File: src/rtl/gamma_11bit.sv
// gamma_11bit: forward gamma expansion, 8-bit gamma-coded subpixel to 11-bit linear light.
// The result comes from 16-segment piecewise-linear interpolation over a 17-knot table.
// The pipeline is a fixed 3 stages with no stalls. Line and frame syncs travel with each pixel.
//
// Ports
//   clk        in   1   clock, all logic on posedge
//   rst        in   1   synchronous active-high reset
//   i_hs       in   1   line active
//   i_vs       in   1   frame active
//   gamma_in   in   8   gamma-coded pixel
//   gamma_out  out  11  linear pixel, 3 cycles after gamma_in
//   o_hs/o_vs  out  1   i_hs/i_vs delayed 3 cycles
//   lut_we     in   1   knot write strobe             (GAMMA_LUT_PROG_EN)
//   lut_addr   in   5   knot index 0..16              (GAMMA_LUT_PROG_EN)
//   lut_wdata  in   11  knot value                    (GAMMA_LUT_PROG_EN)
//   lut_err    out  1   sticky rejected-write flag    (GAMMA_LUT_PROG_EN)
//
// Macro GAMMA_LUT_PROG_EN makes the knot table a writable register file that is reloaded
// on reset. When the macro is undefined, the table is a constant ROM of the default curve.

module gamma_11bit #(
  parameter int KNOT_W = 11,
  parameter int SEG_B  = 4
) (
  input  logic              clk,
  input  logic              rst,
  input  logic              i_hs,
  input  logic              i_vs,
  input  logic [7:0]        gamma_in,
  output logic [KNOT_W-1:0] gamma_out,
  output logic              o_hs,
  output logic              o_vs
`ifdef GAMMA_LUT_PROG_EN
  ,
  input  logic              lut_we,
  input  logic [4:0]        lut_addr,
  input  logic [KNOT_W-1:0] lut_wdata,
  output logic              lut_err
`endif
);

  localparam int FRAC_B  = 8 - SEG_B;
  localparam int NKNOT   = (1 << SEG_B) + 1;
  localparam int DELTA_W = KNOT_W + 1;
  localparam int PROD_W  = DELTA_W + FRAC_B;
  localparam int Y_W     = KNOT_W + 2;

  localparam logic [KNOT_W-1:0]        Y_MAX = '1;
  localparam logic signed [PROD_W-1:0] HALF  = PROD_W'(1 << (FRAC_B - 1));

  // Default curve: round(2047 * (16k/256)^2.2)
  function automatic logic [KNOT_W-1:0] default_knot(input int unsigned k);
    logic [KNOT_W-1:0] v;
    case (k)
      0:       v = KNOT_W'(0);
      1:       v = KNOT_W'(5);
      2:       v = KNOT_W'(21);
      3:       v = KNOT_W'(51);
      4:       v = KNOT_W'(97);
      5:       v = KNOT_W'(158);
      6:       v = KNOT_W'(237);
      7:       v = KNOT_W'(332);
      8:       v = KNOT_W'(446);
      9:       v = KNOT_W'(577);
      10:      v = KNOT_W'(728);
      11:      v = KNOT_W'(898);
      12:      v = KNOT_W'(1087);
      13:      v = KNOT_W'(1296);
      14:      v = KNOT_W'(1526);
      15:      v = KNOT_W'(1776);
      16:      v = KNOT_W'(2047);
      default: v = '0;
    endcase
    return v;
  endfunction

  logic [KNOT_W-1:0] knot [NKNOT];

`ifdef GAMMA_LUT_PROG_EN
  // Writes land only during vertical blanking, so no visible pixel mixes two tables.
  always_ff @(posedge clk) begin
    if (rst) begin
      for (int unsigned k = 0; k < NKNOT; k++) knot[k] <= default_knot(k);
      lut_err <= 1'b0;
    end else if (lut_we) begin
      if (!i_vs && (lut_addr < 5'(NKNOT))) knot[lut_addr] <= lut_wdata;
      else                                 lut_err        <= 1'b1;
    end
  end
`else
  always_comb begin
    for (int unsigned k = 0; k < NKNOT; k++) knot[k] = default_knot(k);
  end
`endif

  // Stage 1 registers
  logic [SEG_B-1:0]  s1_idx;
  logic [FRAC_B-1:0] s1_frac;
  logic              s1_blank, s1_hs, s1_vs;
  // Stage 2 registers
  logic [KNOT_W-1:0]        s2_lo;
  logic signed [PROD_W-1:0] s2_prod;
  logic                     s2_blank, s2_hs, s2_vs;

  logic [KNOT_W-1:0]         lo_c, hi_c;
  logic signed [DELTA_W-1:0] delta_c;
  logic signed [PROD_W-1:0]  prod_c, rnd_c;
  logic signed [Y_W-1:0]     y_c;
  logic [KNOT_W-1:0]         y_sat;

  always_comb begin
    lo_c    = knot[s1_idx];
    hi_c    = knot[{1'b0, s1_idx} + 1'b1];
    // The delta is signed so that programmed non-monotonic tables interpolate downward.
    delta_c = $signed({1'b0, hi_c}) - $signed({1'b0, lo_c});
    prod_c  = PROD_W'(delta_c) * PROD_W'($signed({1'b0, s1_frac}));
  end

  always_comb begin
    // Round half up: add half an LSB, then floor through an arithmetic shift.
    rnd_c = (s2_prod + HALF) >>> FRAC_B;
    y_c   = $signed({2'b00, s2_lo}) + Y_W'(rnd_c);
    if (y_c < 0)                            y_sat = '0;
    else if (y_c > $signed({2'b00, Y_MAX})) y_sat = Y_MAX;
    else                                    y_sat = y_c[KNOT_W-1:0];
  end

  always_ff @(posedge clk) begin
    if (rst) begin
      s1_idx    <= '0;
      s1_frac   <= '0;
      s1_blank  <= 1'b0;
      s1_hs     <= 1'b0;
      s1_vs     <= 1'b0;
      s2_lo     <= '0;
      s2_prod   <= '0;
      s2_blank  <= 1'b0;
      s2_hs     <= 1'b0;
      s2_vs     <= 1'b0;
      gamma_out <= '0;
      o_hs      <= 1'b0;
      o_vs      <= 1'b0;
    end else begin
      s1_idx    <= gamma_in[7:FRAC_B];
      s1_frac   <= gamma_in[FRAC_B-1:0];
      s1_blank  <= !(i_hs && i_vs);
      s1_hs     <= i_hs;
      s1_vs     <= i_vs;
      s2_lo     <= lo_c;
      s2_prod   <= prod_c;
      s2_blank  <= s1_blank;
      s2_hs     <= s1_hs;
      s2_vs     <= s1_vs;
      gamma_out <= s2_blank ? '0 : y_sat;
      o_hs      <= s2_hs;
      o_vs      <= s2_vs;
    end
  end

endmodule

File: config.mk
export PLATFORM = asap7
export DESIGN_NAME = gamma_11bit
export DESIGN_NICKNAME = d
export VERILOG_FILES = /design/src/rtl/gamma_11bit.sv
export SDC_FILE = /design/constraint.sdc
export NUM_CORES = 1
export LEC_CHECK = 0
export BUFFER_PORTS_ARGS = -buffer_cell BUFx2_ASAP7_75t_R
export CAP_MARGIN = 20
export CORE_ASPECT_RATIO = 0.9
export CORE_MARGIN = 0.75
export CORE_UTILIZATION = 55
export CORNER = BC
export CTS_CLUSTER_DIAMETER = 40
export DETAILED_ROUTE_END_ITERATION = 8
export GPL_ROUTABILITY_DRIVEN = 0
export PLACE_DENSITY = 0.76
export SYNTH_ARGS = -nofsm -noshare
export SYNTH_HDL_FRONTEND = slang
export SYNTH_SLANG_ARGS = --single-unit
File: constraint.sdc
# times in ps, capacitances in fF
create_clock -name clk -period 450 [get_ports clk]
set_clock_uncertainty 15 [all_clocks]
set_input_delay 67.5 -clock clk [delete_from_list [all_inputs] [get_ports clk]]
set_output_delay 67.5 -clock clk [all_outputs]
set_load 5 [all_outputs]
==> out/metrics.csv, run 1 <==
metric;value;unit
status;finished, violations left;
failing checks;negative setup slack;
M4 wire len;57;µm
Worst Setup End Kind;flop;
area of the die;140;µm²
syn avg cell area;0.121;µm²
period utilisation layout;103;%
most common cell type on the critical path;FAx1;
Synthesized Nets;515;
Starting Density;55.8;%
Critical Path End;s2_prod[10]$_SDFF_PP0_;
CTS tree;done;
post-synthesis sequential area ratio;23.3;%
post-detail-place hpwl;804;µm
Flop pwr share;40.0;%
Clock Sink Count;47;
Largest stage delay, worst path;47;ps
row count;36;
flops & latches, synth;47;
Core Region;106;µm²
Worst Reg-to-Reg Cells;20;
WL final;1010;µm
Async SR Flop Fraction;0;%
ANT nets after route;0;
Fin. Hold Viols;0;
Setup CP Type;flop to flop;
Int Pwr;0.317;mW
synthesized instance count;487;
Worst Max-Slew Pin Slew;111;ps
first-pass GRT wire length;1720;µm
post-synth top area share;23.3;%
H-tree depth reported by CTS;2;
ratio of cells with drive above 1 in the final layout;45.0;%
Combinational Power Share;35.5;%
leakage power;47.0;nW
vias in the first global route;3875;
yosys warns;1;
total power;0.462;mW
WHS;13.4;ps
design area;66.8;µm²
Antenna diodes;0;
clk root buf;BUFx4;
Tot GR Track Use;9.19;%
Clock Power Share;24.5;%
via count;4130;
RSZ-0062 raised after global routing;yes;
CP Cell Sequence;BUFx6f, NAND2x2, AND3x1, NOR2x1, AO21x1, OR3x1, FAx1, BUFx3, FAx1, INVx1, FAx1, INVx1, FAx1, INVx1, MAJx2, MAJx2, OAI21x1, AO221x1, AND4x1, AO21x1;
grt ovf;0;
wire length on M2;390;µm
register-to-register setup slack;-12;ps
vias per cell;6.80;
crit path max-delay cell type;DFFHQNx1;
Hold WC Path Type;input port to flop;
Synth Flop Type;DFFHQNx1;
reg2reg start;s1_idx[3]$_SDFF_PP0_;
fin crit period;462;ps
die width;12.4;µm
Pwr Density;6910;nW/µm²
fin worst setup slack;-11.8;ps
worst-path fanout max;25;
P_sw;0.144;mW
largest net degree at the start of global routing;26;
Slew Limit Headroom;65.3;%
Clk Latency, worst-skew pair;44;ps
library cells used by synthesis;43;
Placed Area;64.3;µm²
cell taking the most area after synthesis;DFFHQNx1;
I/O pin count;25;
cell area after synthesis;58.9;µm²
# Max-Cap Violations;0;
CP Data Required Time;472;ps
clk slew on worst S/H paths;21;ps
nets@finish;562;
crit path DAT;483;ps
DR WL/cell;1.66;µm
Crit path depth;20;
WL M3;547;µm
CP top delay family;adder cells;
DRC Markers;0;
I/O Buffers;24;
setup_tns;-18.0;ps
die height;11.3;µm
CP startpoint kind;flop;
Switching Fraction;31.3;%
area growth from synthesis to layout;13.4;%
Crit. Startpoint;s1_idx[3]$_SDFF_PP0_;
largest cells by area after synthesis;DFFHQNx1 (23%), XNOR2x2 (7.1%), FAx1 (5.5%);
Longest Clk Path Bufs;2;
final number of setup-violating endpoints;2;
initial drt markers;145;
Final Max Tran Viols;0;
maximum operating frequency;2170;MHz
CTS Buf Count;5;
CTS Hold Bufs;0;
drt pass-1 iters;4;
WP buf/inv;5;
setup slack at placement;-16.1;ps
reg2reg end;s2_prod[10]$_SDFF_PP0_;
maximum vdd drop;0.00338;V
-- metrics by stage --
stage          utilization (%)  instances
6_report                  63.3        607
5_1_grt                   63.3        607
4_1_cts                   62.7        602
3_5_place_dp              61.0        588
3_3_place_gp              61.0        588
2_1_floorplan                -        487
-- synth_stat cells, drive strengths merged (6+ instances only) --
library cell  instances
AO221                 9
NAND2                18
AND2                 35
AND4                  6
OR2                  21
OAI21                 8
XNOR2                26
OR4                  15
BUF                  32
NOR2                 37
AND3                 18
INV                  54
XOR2                  9
AOI21                 6
OA21                 30
AO21                 27
DFFHQN               47
FA                   16
OA211                 7
OR3                  27
-- layout make-up --
| class | instances | area (µm²) |
|---|---|---|
| flip-flops and latches | 47 | 13.7 |
| clock inverters | 2 | 0.146 |
| inverters | 54 | 2.51 |
| clock buffers | 6 | 0.948 |
| well taps | 72 | 2.10 |
| multi-input cells | 354 | 40.6 |
| fillers | 550 | 38.7 |
| repair buffers | 72 | 6.74 |
-- worst min path at each step --
| stage | end | cells past startpoint | startpoint |
|---|---|---|---|
| 2_1_floorplan | o_hs$_SDFF_PP0_ | 1 | s2_hs$_SDFF_PP0_ |
| 3_3_place_gp | s2_hs$_SDFF_PP0_ | 1 | s1_hs$_SDFF_PP0_ |
| 3_5_place_dp | o_hs$_SDFF_PP0_ | 1 | s2_hs$_SDFF_PP0_ |
| 4_1_cts | s1_blank$_SDFF_PP0_ | 2 | i_vs |
| 5_1_grt | s1_blank$_SDFF_PP0_ | 2 | i_vs |
| 6_report | s1_blank$_SDFF_PP0_ | 2 | i_vs |
-- cell usage in the layout (no fill, tap or decap), types with 6 or more instances in the layout --
| master | synthesis | layout |
|---|---|---|
| INVx1 | 54 | 50 |
| DFFHQNx1 | 47 | 46 |
| NOR2x1 | 37 | 36 |
| AND2x2 | 35 | 35 |
| BUFx3 | 3 | 35 |
| OA21x2 | 30 | 30 |
| AO21x1 | 27 | 26 |
| XNOR2x2 | 26 | 26 |
| OR3x1 | 25 | 25 |
| BUFx2 | 28 | 24 |
| OR2x2 | 21 | 21 |
| AND3x1 | 17 | 17 |
| NAND2x1 | 18 | 16 |
| FAx1 | 16 | 16 |
| OR4x1 | 13 | 13 |
| XOR2x2 | 9 | 9 |
| BUFx6f | 0 | 9 |
| OAI21x1 | 8 | 8 |
| OA211x2 | 7 | 7 |
| AO221x1 | 7 | 6 |
| AND4x1 | 6 | 6 |
| AOI21x1 | 6 | 6 |
-- per-layer routing --
layer / track usage (%) / up-vias / share of wire (%)
M1: - / 1709 / -
M2: 20.7 / 2261 / 39
M3: 20.7 / 145 / 54
M4: 1.16 / 15 / 5.6
M5: 1.54 / 0 / 1.4
M6: 0 / 0 / 0
M7: 0 / - / 0
-- repair_timing --
action	4_1_cts	5_1_grt
setup buffers	6	5
pin swaps	10	5
gates resized for setup	3	5
endpoints found under the setup margin	2	4
-- worst register-to-register path, delay by kind of cell, from the launching register on --
family | cells | stage delay, ps
and+or+nand+nor | 5 | 98
DFF | 1 | 47
AOI/OAI and AO/OA | 4 | 62
adders and majority gates | 6 | 155
buffers and inverters | 5 | 79
-- registers in the layout (all words and copies together), names as in the netlist, 4 cells and up --
signal,flops
s1_idx,4
s1_frac,4
s2_lo,11
s2_prod,9
gamma_out,11
-- power by group through the flow --
| stage | Clock [mW] | Combinational [mW] | Sequential [mW] |
|---|---|---|---|
| 3_3_place_gp | 0 | 0.156 | 0.190 |
| 3_5_place_dp | 0 | 0.157 | 0.190 |
| 2_1_floorplan | 0 | 0.141 | 0.186 |
| 4_1_cts | 0.114 | 0.161 | 0.184 |
| 5_1_grt | 0.118 | 0.171 | 0.185 |
| 6_report | 0.113 | 0.164 | 0.184 |
-- kinds of logic (layout without fill, tap and decap cells) --
| group | Yosys count | after routing | share of synthesized area (%) |
|---|---|---|---|
| buf+inv | 86 | 134 | 8.12 |
| compound gates | 108 | 108 | 21.8 |
| flops | 47 | 47 | 23.3 |
| fa+ha+maj | 21 | 21 | 6.66 |
| xor+xnor | 35 | 35 | 9.53 |
| simple gates | 190 | 190 | 30.6 |
Note: power is estimated with default switching activity, not from simulation.
==> inputs of run 2 (changes only) <==
--- a/config.mk
+++ b/config.mk
@@ -7,14 +7,18 @@
 export LEC_CHECK = 0
 export BUFFER_PORTS_ARGS = -buffer_cell BUFx2_ASAP7_75t_R
 export CAP_MARGIN = 20
+export CELL_PAD_IN_SITES_DETAIL_PLACEMENT = 1
+export CELL_PAD_IN_SITES_GLOBAL_PLACEMENT = 1
 export CORE_ASPECT_RATIO = 0.9
 export CORE_MARGIN = 0.75
-export CORE_UTILIZATION = 55
+export CORE_UTILIZATION = 44
 export CORNER = BC
 export CTS_CLUSTER_DIAMETER = 40
+export CTS_CLUSTER_SIZE = 20
 export DETAILED_ROUTE_END_ITERATION = 8
 export GPL_ROUTABILITY_DRIVEN = 0
 export PLACE_DENSITY = 0.76
+export SLEW_MARGIN = 10
 export SYNTH_ARGS = -nofsm -noshare
 export SYNTH_HDL_FRONTEND = slang
 export SYNTH_SLANG_ARGS = --single-unit
==> run 2 against run 1 <==
Compared with the run above:
- the run still ends with negative setup slack unresolved
- clock power decreased by 20%
- critical path depth rose by 1
- global-route usage down 0.063 points
- first-iteration DRC count decreased by 26%
==> out/metrics.csv, run 2 (synthesis results as in run 1) <==
metric;value;unit;change
vias in the first global route;4261;;was 3875
Clock Power Share;20.3;%;was 24.5%
status;finished, violations left;;unchanged
register-to-register setup slack;-11;ps;was -12 ps
Sequential Area;13.7;µm²;unchanged
ANT nets after route;0;;unchanged
CP Data Required Time;473;ps;was 472 ps
drt pass-1 iters;3;;was 4
CTS Buf Count;5;;unchanged
maximum vdd drop;0.00244;V;was 0.00338 V
vias per cell;6.95;;was 6.80
M4 wire len;85;µm;was 57 µm
I/O Buffers;24;;unchanged
area of the die;171;µm²;was 140 µm²
highest metal used;M5;;unchanged
Worst Max-Slew Pin Slew;109;ps;was 111 ps
area growth from synthesis to layout;15.0;%;was 13.4%
Hold WC Path Type;input port to flop;;unchanged
failing checks;negative setup slack;;unchanged
clk root buf;BUFx4;;unchanged
grt ovf;0;;unchanged
Starting Density;44.9;%;was 55.8%
final core occ;51.6;%;was 63.3%
Setup CP Type;flop to flop;;unchanged
die width;13.7;µm;was 12.4 µm
WL final;1260;µm;was 1010 µm
Antenna diodes;0;;unchanged
most frequent cells in the layout;BUFx3 (54), INVx1 (50), DFFHQNx1 (46);;was INVx1 (50), DFFHQNx1 (46), NOR2x1 (36)
post-detail-place hpwl;1010;µm;was 804 µm
clk slew on worst S/H paths;22;ps;was 21 ps
wire length on M2;493;µm;was 390 µm
P_sw;0.152;mW;was 0.144 mW
Clock Sink Count;47;;unchanged
via count;4373;;was 4130
final number of setup-violating endpoints;1;;was 2
Slew Limit Headroom;66.0;%;was 65.3%
Switching Fraction;34.0;%;was 31.3%
Final Max Tran Viols;0;;unchanged
# Max-Cap Violations;0;;unchanged
worst-path fanout max;5;;was 25
Worst Setup End Kind;flop;;unchanged
CP startpoint kind;flop;;unchanged
Int Pwr;0.295;mW;was 0.317 mW
commonest non-fill, non-tap cell in the layout;BUFx3;;was INVx1
CTS tree;done;;unchanged
I/O pin count;25;;unchanged
ratio of cells with drive above 1 in the final layout;46.8;%;was 45.0%
maximum operating frequency;2170;MHz;about the same
Combinational Power Share;38.7;%;was 35.5%
RSZ-0062 raised after global routing;yes;;unchanged
Pwr Density;6600;nW/µm²;was 6910 nW/µm²
DRC Markers;0;;unchanged
Core Region;131;µm²;was 106 µm²
row count;40;;was 36
fill count;930;;was 550
CTS Hold Bufs;0;;unchanged
period utilisation layout;103;%;about the same
setup_tns;-11.5;ps;was -18.0 ps
largest registers;gamma_out: 11 flops, s2_lo: 11 flops, s2_prod: 9 flops;;unchanged
crit path DAT;484;ps;was 483 ps
nets@finish;576;;was 562
Tot GR Track Use;9.13;%;was 9.19%
Flop pwr share;41.0;%;was 40.0%
DR WL/cell;2.00;µm;was 1.66 µm
H-tree depth reported by CTS;2;;unchanged
Clk Latency, worst-skew pair;45;ps;was 44 ps
leakage power;47.7;nW;was 47.0 nW
fin worst setup slack;-11.5;ps;was -11.8 ps
largest net degree at the start of global routing;22;;was 26
first-pass GRT wire length;2040;µm;was 1720 µm
initial drt markers;107;;was 145
die height;12.5;µm;was 11.3 µm
fin crit period;461;ps;was 462 ps
WL M3;657;µm;was 547 µm
Fin. Hold Viols;0;;unchanged
area of the multi-input gates;40.7;µm²;was 40.6 µm²
Longest Clk Path Bufs;2;;unchanged
[run 2: timing repair]
| action | 4_1_cts | 5_1_grt |
|---|---|---|
| cloned | 0 | 0 |
| setup buffers | 7 | 9 |
| pin swaps | 4 | 23 |
| setup endpoints to repair | 3 | 6 |
| resized for setup | 1 | 5 |
[run 2: final cells by class]
cell class / instances / share of cell area (%)
Clock buffer: 5 / 0.754
Clock inverter: 3 / 0.431
Inverter: 54 / 3.70
Multi-Input combinational cell: 354 / 60.2
Sequential cell: 47 / 20.3
Tap cell: 80 / 3.45
Timing Repair Buffer: 86 / 11.2
[run 2: power by group through the flow]
stage | registers (mW) | logic, mW | clock network [mW]
2_1_floorplan | 0.186 | 0.141 | 0
3_3_place_gp | 0.189 | 0.163 | 0
3_5_place_dp | 0.190 | 0.166 | 0
4_1_cts | 0.183 | 0.171 | 0.0928
5_1_grt | 0.184 | 0.180 | 0.0968
6_report | 0.183 | 0.173 | 0.0908
[run 2: critical path: stages (launching register included)]
cell      delay [ps]
DFFHQNx1          50
INVx2             15
BUFx6f            17
NAND2x2            9
AND3x1            23
NOR2x1             8
AO21x1            18
OR3x1             24
FAx1              32
BUFx3             18
FAx1              35
INVx1             14
FAx1              18
INVx1             12
FAx1              22
INVx1             10
MAJx2             21
MAJx2             24
NAND2x1            9
AO221x1           21
AND4x1            22
AO21x1            12
[run 2: layer usage]
layer  track usage (%)  up-vias
M7                   0        -
M3                20.8      191
M2                20.3     2426
M1                   -     1738
M6                   0        0
M4                1.10       18
M5                1.69        0
[run 2: worst paths after layout]
path / to / start / cells after the start
hold reg to reg: o_vs$_SDFF_PP0_ / s2_vs$_SDFF_PP0_ / 1
setup reg to reg: s2_prod[10]$_SDFF_PP0_ / s1_idx[3]$_SDFF_PP0_ / 21
hold / removal: s1_blank$_SDFF_PP0_ / i_vs / 2
setup / recovery: s2_prod[10]$_SDFF_PP0_ / s1_idx[3]$_SDFF_PP0_ / 21
[run 2: through the flow]
| stage | hold slack, ps | std cells | area, µm² | worst slack, ps | power (mW) |
|---|---|---|---|---|---|
| 6_report | 13.2 | 629 | 67.7 | -11.5 | 0.447 |
| 5_1_grt | 11.4 | 629 | 67.7 | -27.8 | 0.461 |
| 4_1_cts | 12.1 | 625 | 67.2 | -6.31 | 0.447 |
| 3_5_place_dp | 18.4 | 610 | 65.7 | -22.3 | 0.355 |
| 3_3_place_gp | 18.1 | 610 | 65.7 | -13.8 | 0.352 |
| 2_1_floorplan | 17.8 | 487 | 60.4 | -31.9 | 0.326 |
==> inputs of run 3 (changes only) <==
--- a/config.mk
+++ b/config.mk
@@ -11,13 +11,13 @@
 export CELL_PAD_IN_SITES_GLOBAL_PLACEMENT = 1
 export CORE_ASPECT_RATIO = 0.9
 export CORE_MARGIN = 0.75
-export CORE_UTILIZATION = 44
+export CORE_UTILIZATION = 49
 export CORNER = BC
 export CTS_CLUSTER_DIAMETER = 40
 export CTS_CLUSTER_SIZE = 20
 export DETAILED_ROUTE_END_ITERATION = 8
 export GPL_ROUTABILITY_DRIVEN = 0
-export PLACE_DENSITY = 0.76
+export PLACE_DENSITY = 0.8
 export SLEW_MARGIN = 10
 export SYNTH_ARGS = -nofsm -noshare
 export SYNTH_HDL_FRONTEND = slang
==> constraint.sdc (replaced) <==
# times in ps, capacitances in fF
create_clock -name clk -period 520 [get_ports clk]
set_clock_uncertainty 15 [all_clocks]
set_input_delay 78 -clock clk [delete_from_list [all_inputs] [get_ports clk]]
set_output_delay 78 -clock clk [all_outputs]
set_load 5 [all_outputs]
==> run 3 against run 2 <==
Compared with the run above:
- the flow now finishes without violations
- routed wire length down 12%
- combinational power fell by 26%
- die area is 9.1% lower
- maximum frequency decreased by 8.0%
- worst setup slack improved by 30 ps
- first-iteration DRC count up 8.4%
- non-clock buffer count is 51 lower
- via count down 8.1%
- cell count is 8.7% lower
- worst hold slack better by 4.0 ps
- highest routed layer unchanged
==> out/metrics.csv, run 3 (synthesis results as in run 1) <==
metric;value;unit;change
H-tree depth reported by CTS;2;;unchanged
Tot GR Track Use;9.18;%;was 9.13%
CP top delay family;adder cells;;unchanged
WL final;1110;µm;was 1260 µm
initial drt markers;116;;was 107
Longest Clk Path Bufs;2;;unchanged
fin crit period;501;ps;was 461 ps
Starting Density;49.9;%;was 44.9%
via count;4019;;was 4373
Core Region;118;µm²;was 131 µm²
worst-path fanout max;35;;was 5
final number of setup-violating endpoints;0;;was 1
Slew Limit Headroom;65.6;%;was 66.0%
fin worst setup slack;18.5;ps;was -11.5 ps
CTS Hold Bufs;0;;unchanged
crit path max-delay cell type;FAx1;;was DFFHQNx1
area of the die;155;µm²;was 171 µm²
reg2reg start;s1_idx[3]$_SDFF_PP0_;;unchanged
Clk Latency, worst-skew pair;43;ps;was 45 ps
drt pass-1 iters;4;;was 3
nets@finish;525;;was 576
Sequential Area;13.7;µm²;unchanged
Worst Reg-to-Reg Cells;16;;was 21
largest net degree at the start of global routing;36;;was 22
die width;13.1;µm;was 13.7 µm
Antenna diodes;0;;unchanged
Setup CP Type;flop to flop;;unchanged
CP Data Required Time;541;ps;was 473 ps
setup slack at placement;8.03;ps;was -22.3 ps
clk root buf;BUFx4;;unchanged
commonest non-fill, non-tap cell in the layout;INVx1;;was BUFx3
total power;0.359;mW;was 0.447 mW
Fin. Hold Viols;0;;unchanged
maximum vdd drop;0.00182;V;was 0.00244 V
period utilisation layout;96.4;%;was 103%
vias in the first global route;3915;;was 4261
Non-Filler Instances;574;;was 629
die height;11.9;µm;was 12.5 µm
min-delay src;s1_hs$_SDFF_PP0_;;was i_vs
clk slew on worst S/H paths;20;ps;was 22 ps
# Max-Cap Violations;0;;unchanged
WP buf/inv;3;;was 6
area of the multi-input gates;40.4;µm²;was 40.7 µm²
fill count;849;;was 930
Hold WC Path Type;flop to flop;;was input port to flop
CTS tree;done;;unchanged
RSZ-0062 raised after global routing;no;;was yes
Hold Path Depth;1;;was 2
most frequent cells in the layout;INVx1 (53), DFFHQNx1 (46), NOR2x1 (37);;was BUFx3 (54), INVx1 (50), DFFHQNx1 (46)
crit path DAT;522;ps;was 484 ps
post-detail-place hpwl;890;µm;was 1010 µm
largest registers;gamma_out: 11 flops, s2_lo: 11 flops, s2_prod: 9 flops;;unchanged
ANT nets after route;0;;unchanged
I/O Buffers;24;;unchanged
Pwr Density;5780;nW/µm²;was 6600 nW/µm²
Clock Sink Count;47;;unchanged
first-pass GRT wire length;1840;µm;was 2040 µm
DR WL/cell;1.93;µm;was 2.00 µm
CP startpoint kind;flop;;unchanged
setup_tns;0;ps;was -11.5 ps
row count;38;;was 40
Worst Hold End;s2_hs$_SDFF_PP0_;;was s1_blank$_SDFF_PP0_
area growth from synthesis to layout;5.64;%;was 15.0%
reg2reg end;s2_prod[10]$_SDFF_PP0_;;unchanged
leakage power;41.6;nW;was 47.7 nW
status;completed;;was finished, violations left
CP Cell Sequence;BUFx3, AND3x1, AO21x1, OR2x2, XNOR2x2, FAx1, INVx1, FAx1, FAx1, INVx1, MAJx2, MAJx2, OAI21x1, AO221x1, AND4x1, AO21x1;;was INVx2, BUFx6f, NAND2x2, AND3x1, NOR2x1, AO21x1, OR3x1, FAx1, BUFx3, FAx1, INVx1, FAx1, INVx1, FAx1, INVx1, MAJx2, MAJx2, NAND2x1, AO221x1, AND4x1, AO21x1
post-placement cell count;566;;was 610
Worst Max-Slew Pin Slew;110;ps;was 109 ps
CTS Buf Count;5;;unchanged
Final Max Tran Viols;0;;unchanged
vias per cell;7.00;;was 6.95
Worst Setup End Kind;flop;;unchanged
maximum operating frequency;1990;MHz;was 2170 MHz
most common cell type on the critical path;FAx1;;unchanged
ratio of cells with drive above 1 in the final layout;39.4;%;was 46.8%
grt ovf;0;;unchanged
I/O pin count;25;;unchanged
DRC Markers;0;;unchanged
register-to-register setup slack;19;ps;was -11 ps
Largest stage delay, worst path;70;ps;was 50 ps
[run 3: changes by cell type in the layout (fill, tap and decap cells not counted), moves of 2 or more]
cell	before	now
BUFx3	54	10
BUFx6f	7	1
INVx1	50	53
NAND2x1	15	18
NAND2x2	3	0
AO21x1	25	27
AO21x2	2	0
INVx2	3	1
[run 3: repair_timing]
action | 4_1_cts | 5_1_grt
endpoints found under the setup margin | 0 | 1
gates resized for setup | 0 | 2
setup buffers | 0 | 0
endpoints found under the hold margin | 0 | 0
[run 3: where the power goes]
group	total [mW]	leakage [nW]	internal [mW]	switching (mW)
sequential	0.159	7.65	0.148	0.0110
clock	0.0721	0.522	0.0277	0.0444
combinational	0.128	33.4	0.0632	0.0645
total	0.359	41.6	0.239	0.120
[run 3: stage by stage]
step           hold WS [ps]  instance area [µm²]  util (%)
3_3_place_gp           18.3                 61.5      52.1
3_5_place_dp           18.3                 61.5      52.1
4_1_cts                16.9                 62.2      52.7
5_1_grt                18.4                 62.2      52.7
2_1_floorplan          17.8                 58.9         -
6_report               17.3                 62.2      52.7
[run 3: area by class of cell]
class	instances	share of cell area, %
well taps	76	3.56
repair buffers	35	4.45
flip-flops and latches	47	22.1
multi-input cells	354	64.9
inverters	54	3.82
clock inverters	2	0.234
clock buffers	6	0.937
[run 3: worst max-delay path by stage]
stage                    startpoint                      to  slack (ps)  depth (start not counted)
6_report       s1_idx[3]$_SDFF_PP0_  s2_prod[10]$_SDFF_PP0_          19                         16
2_1_floorplan  s1_idx[0]$_SDFF_PP0_  s2_prod[10]$_SDFF_PP0_          16                         21
3_5_place_dp   s1_idx[0]$_SDFF_PP0_  s2_prod[10]$_SDFF_PP0_           8                         19
3_3_place_gp   s1_idx[0]$_SDFF_PP0_  s2_prod[10]$_SDFF_PP0_          22                         19
4_1_cts        s1_idx[0]$_SDFF_PP0_  s2_prod[10]$_SDFF_PP0_          10                         19
5_1_grt        s1_idx[3]$_SDFF_PP0_  s2_prod[10]$_SDFF_PP0_         0.9                         19
[run 3: routing by layer]
| layer | track usage [%] | up-vias | routed length, µm |
|---|---|---|---|
| M1 | - | 1635 | - |
| M2 | 20.6 | 2239 | 445 |
| M3 | 20.9 | 128 | 596 |
| M4 | 1.08 | 17 | 48 |
| M5 | 1.45 | 0 | 16 |
| M6 | 0 | 0 | 0 |
| M7 | 0 | - | 0 |
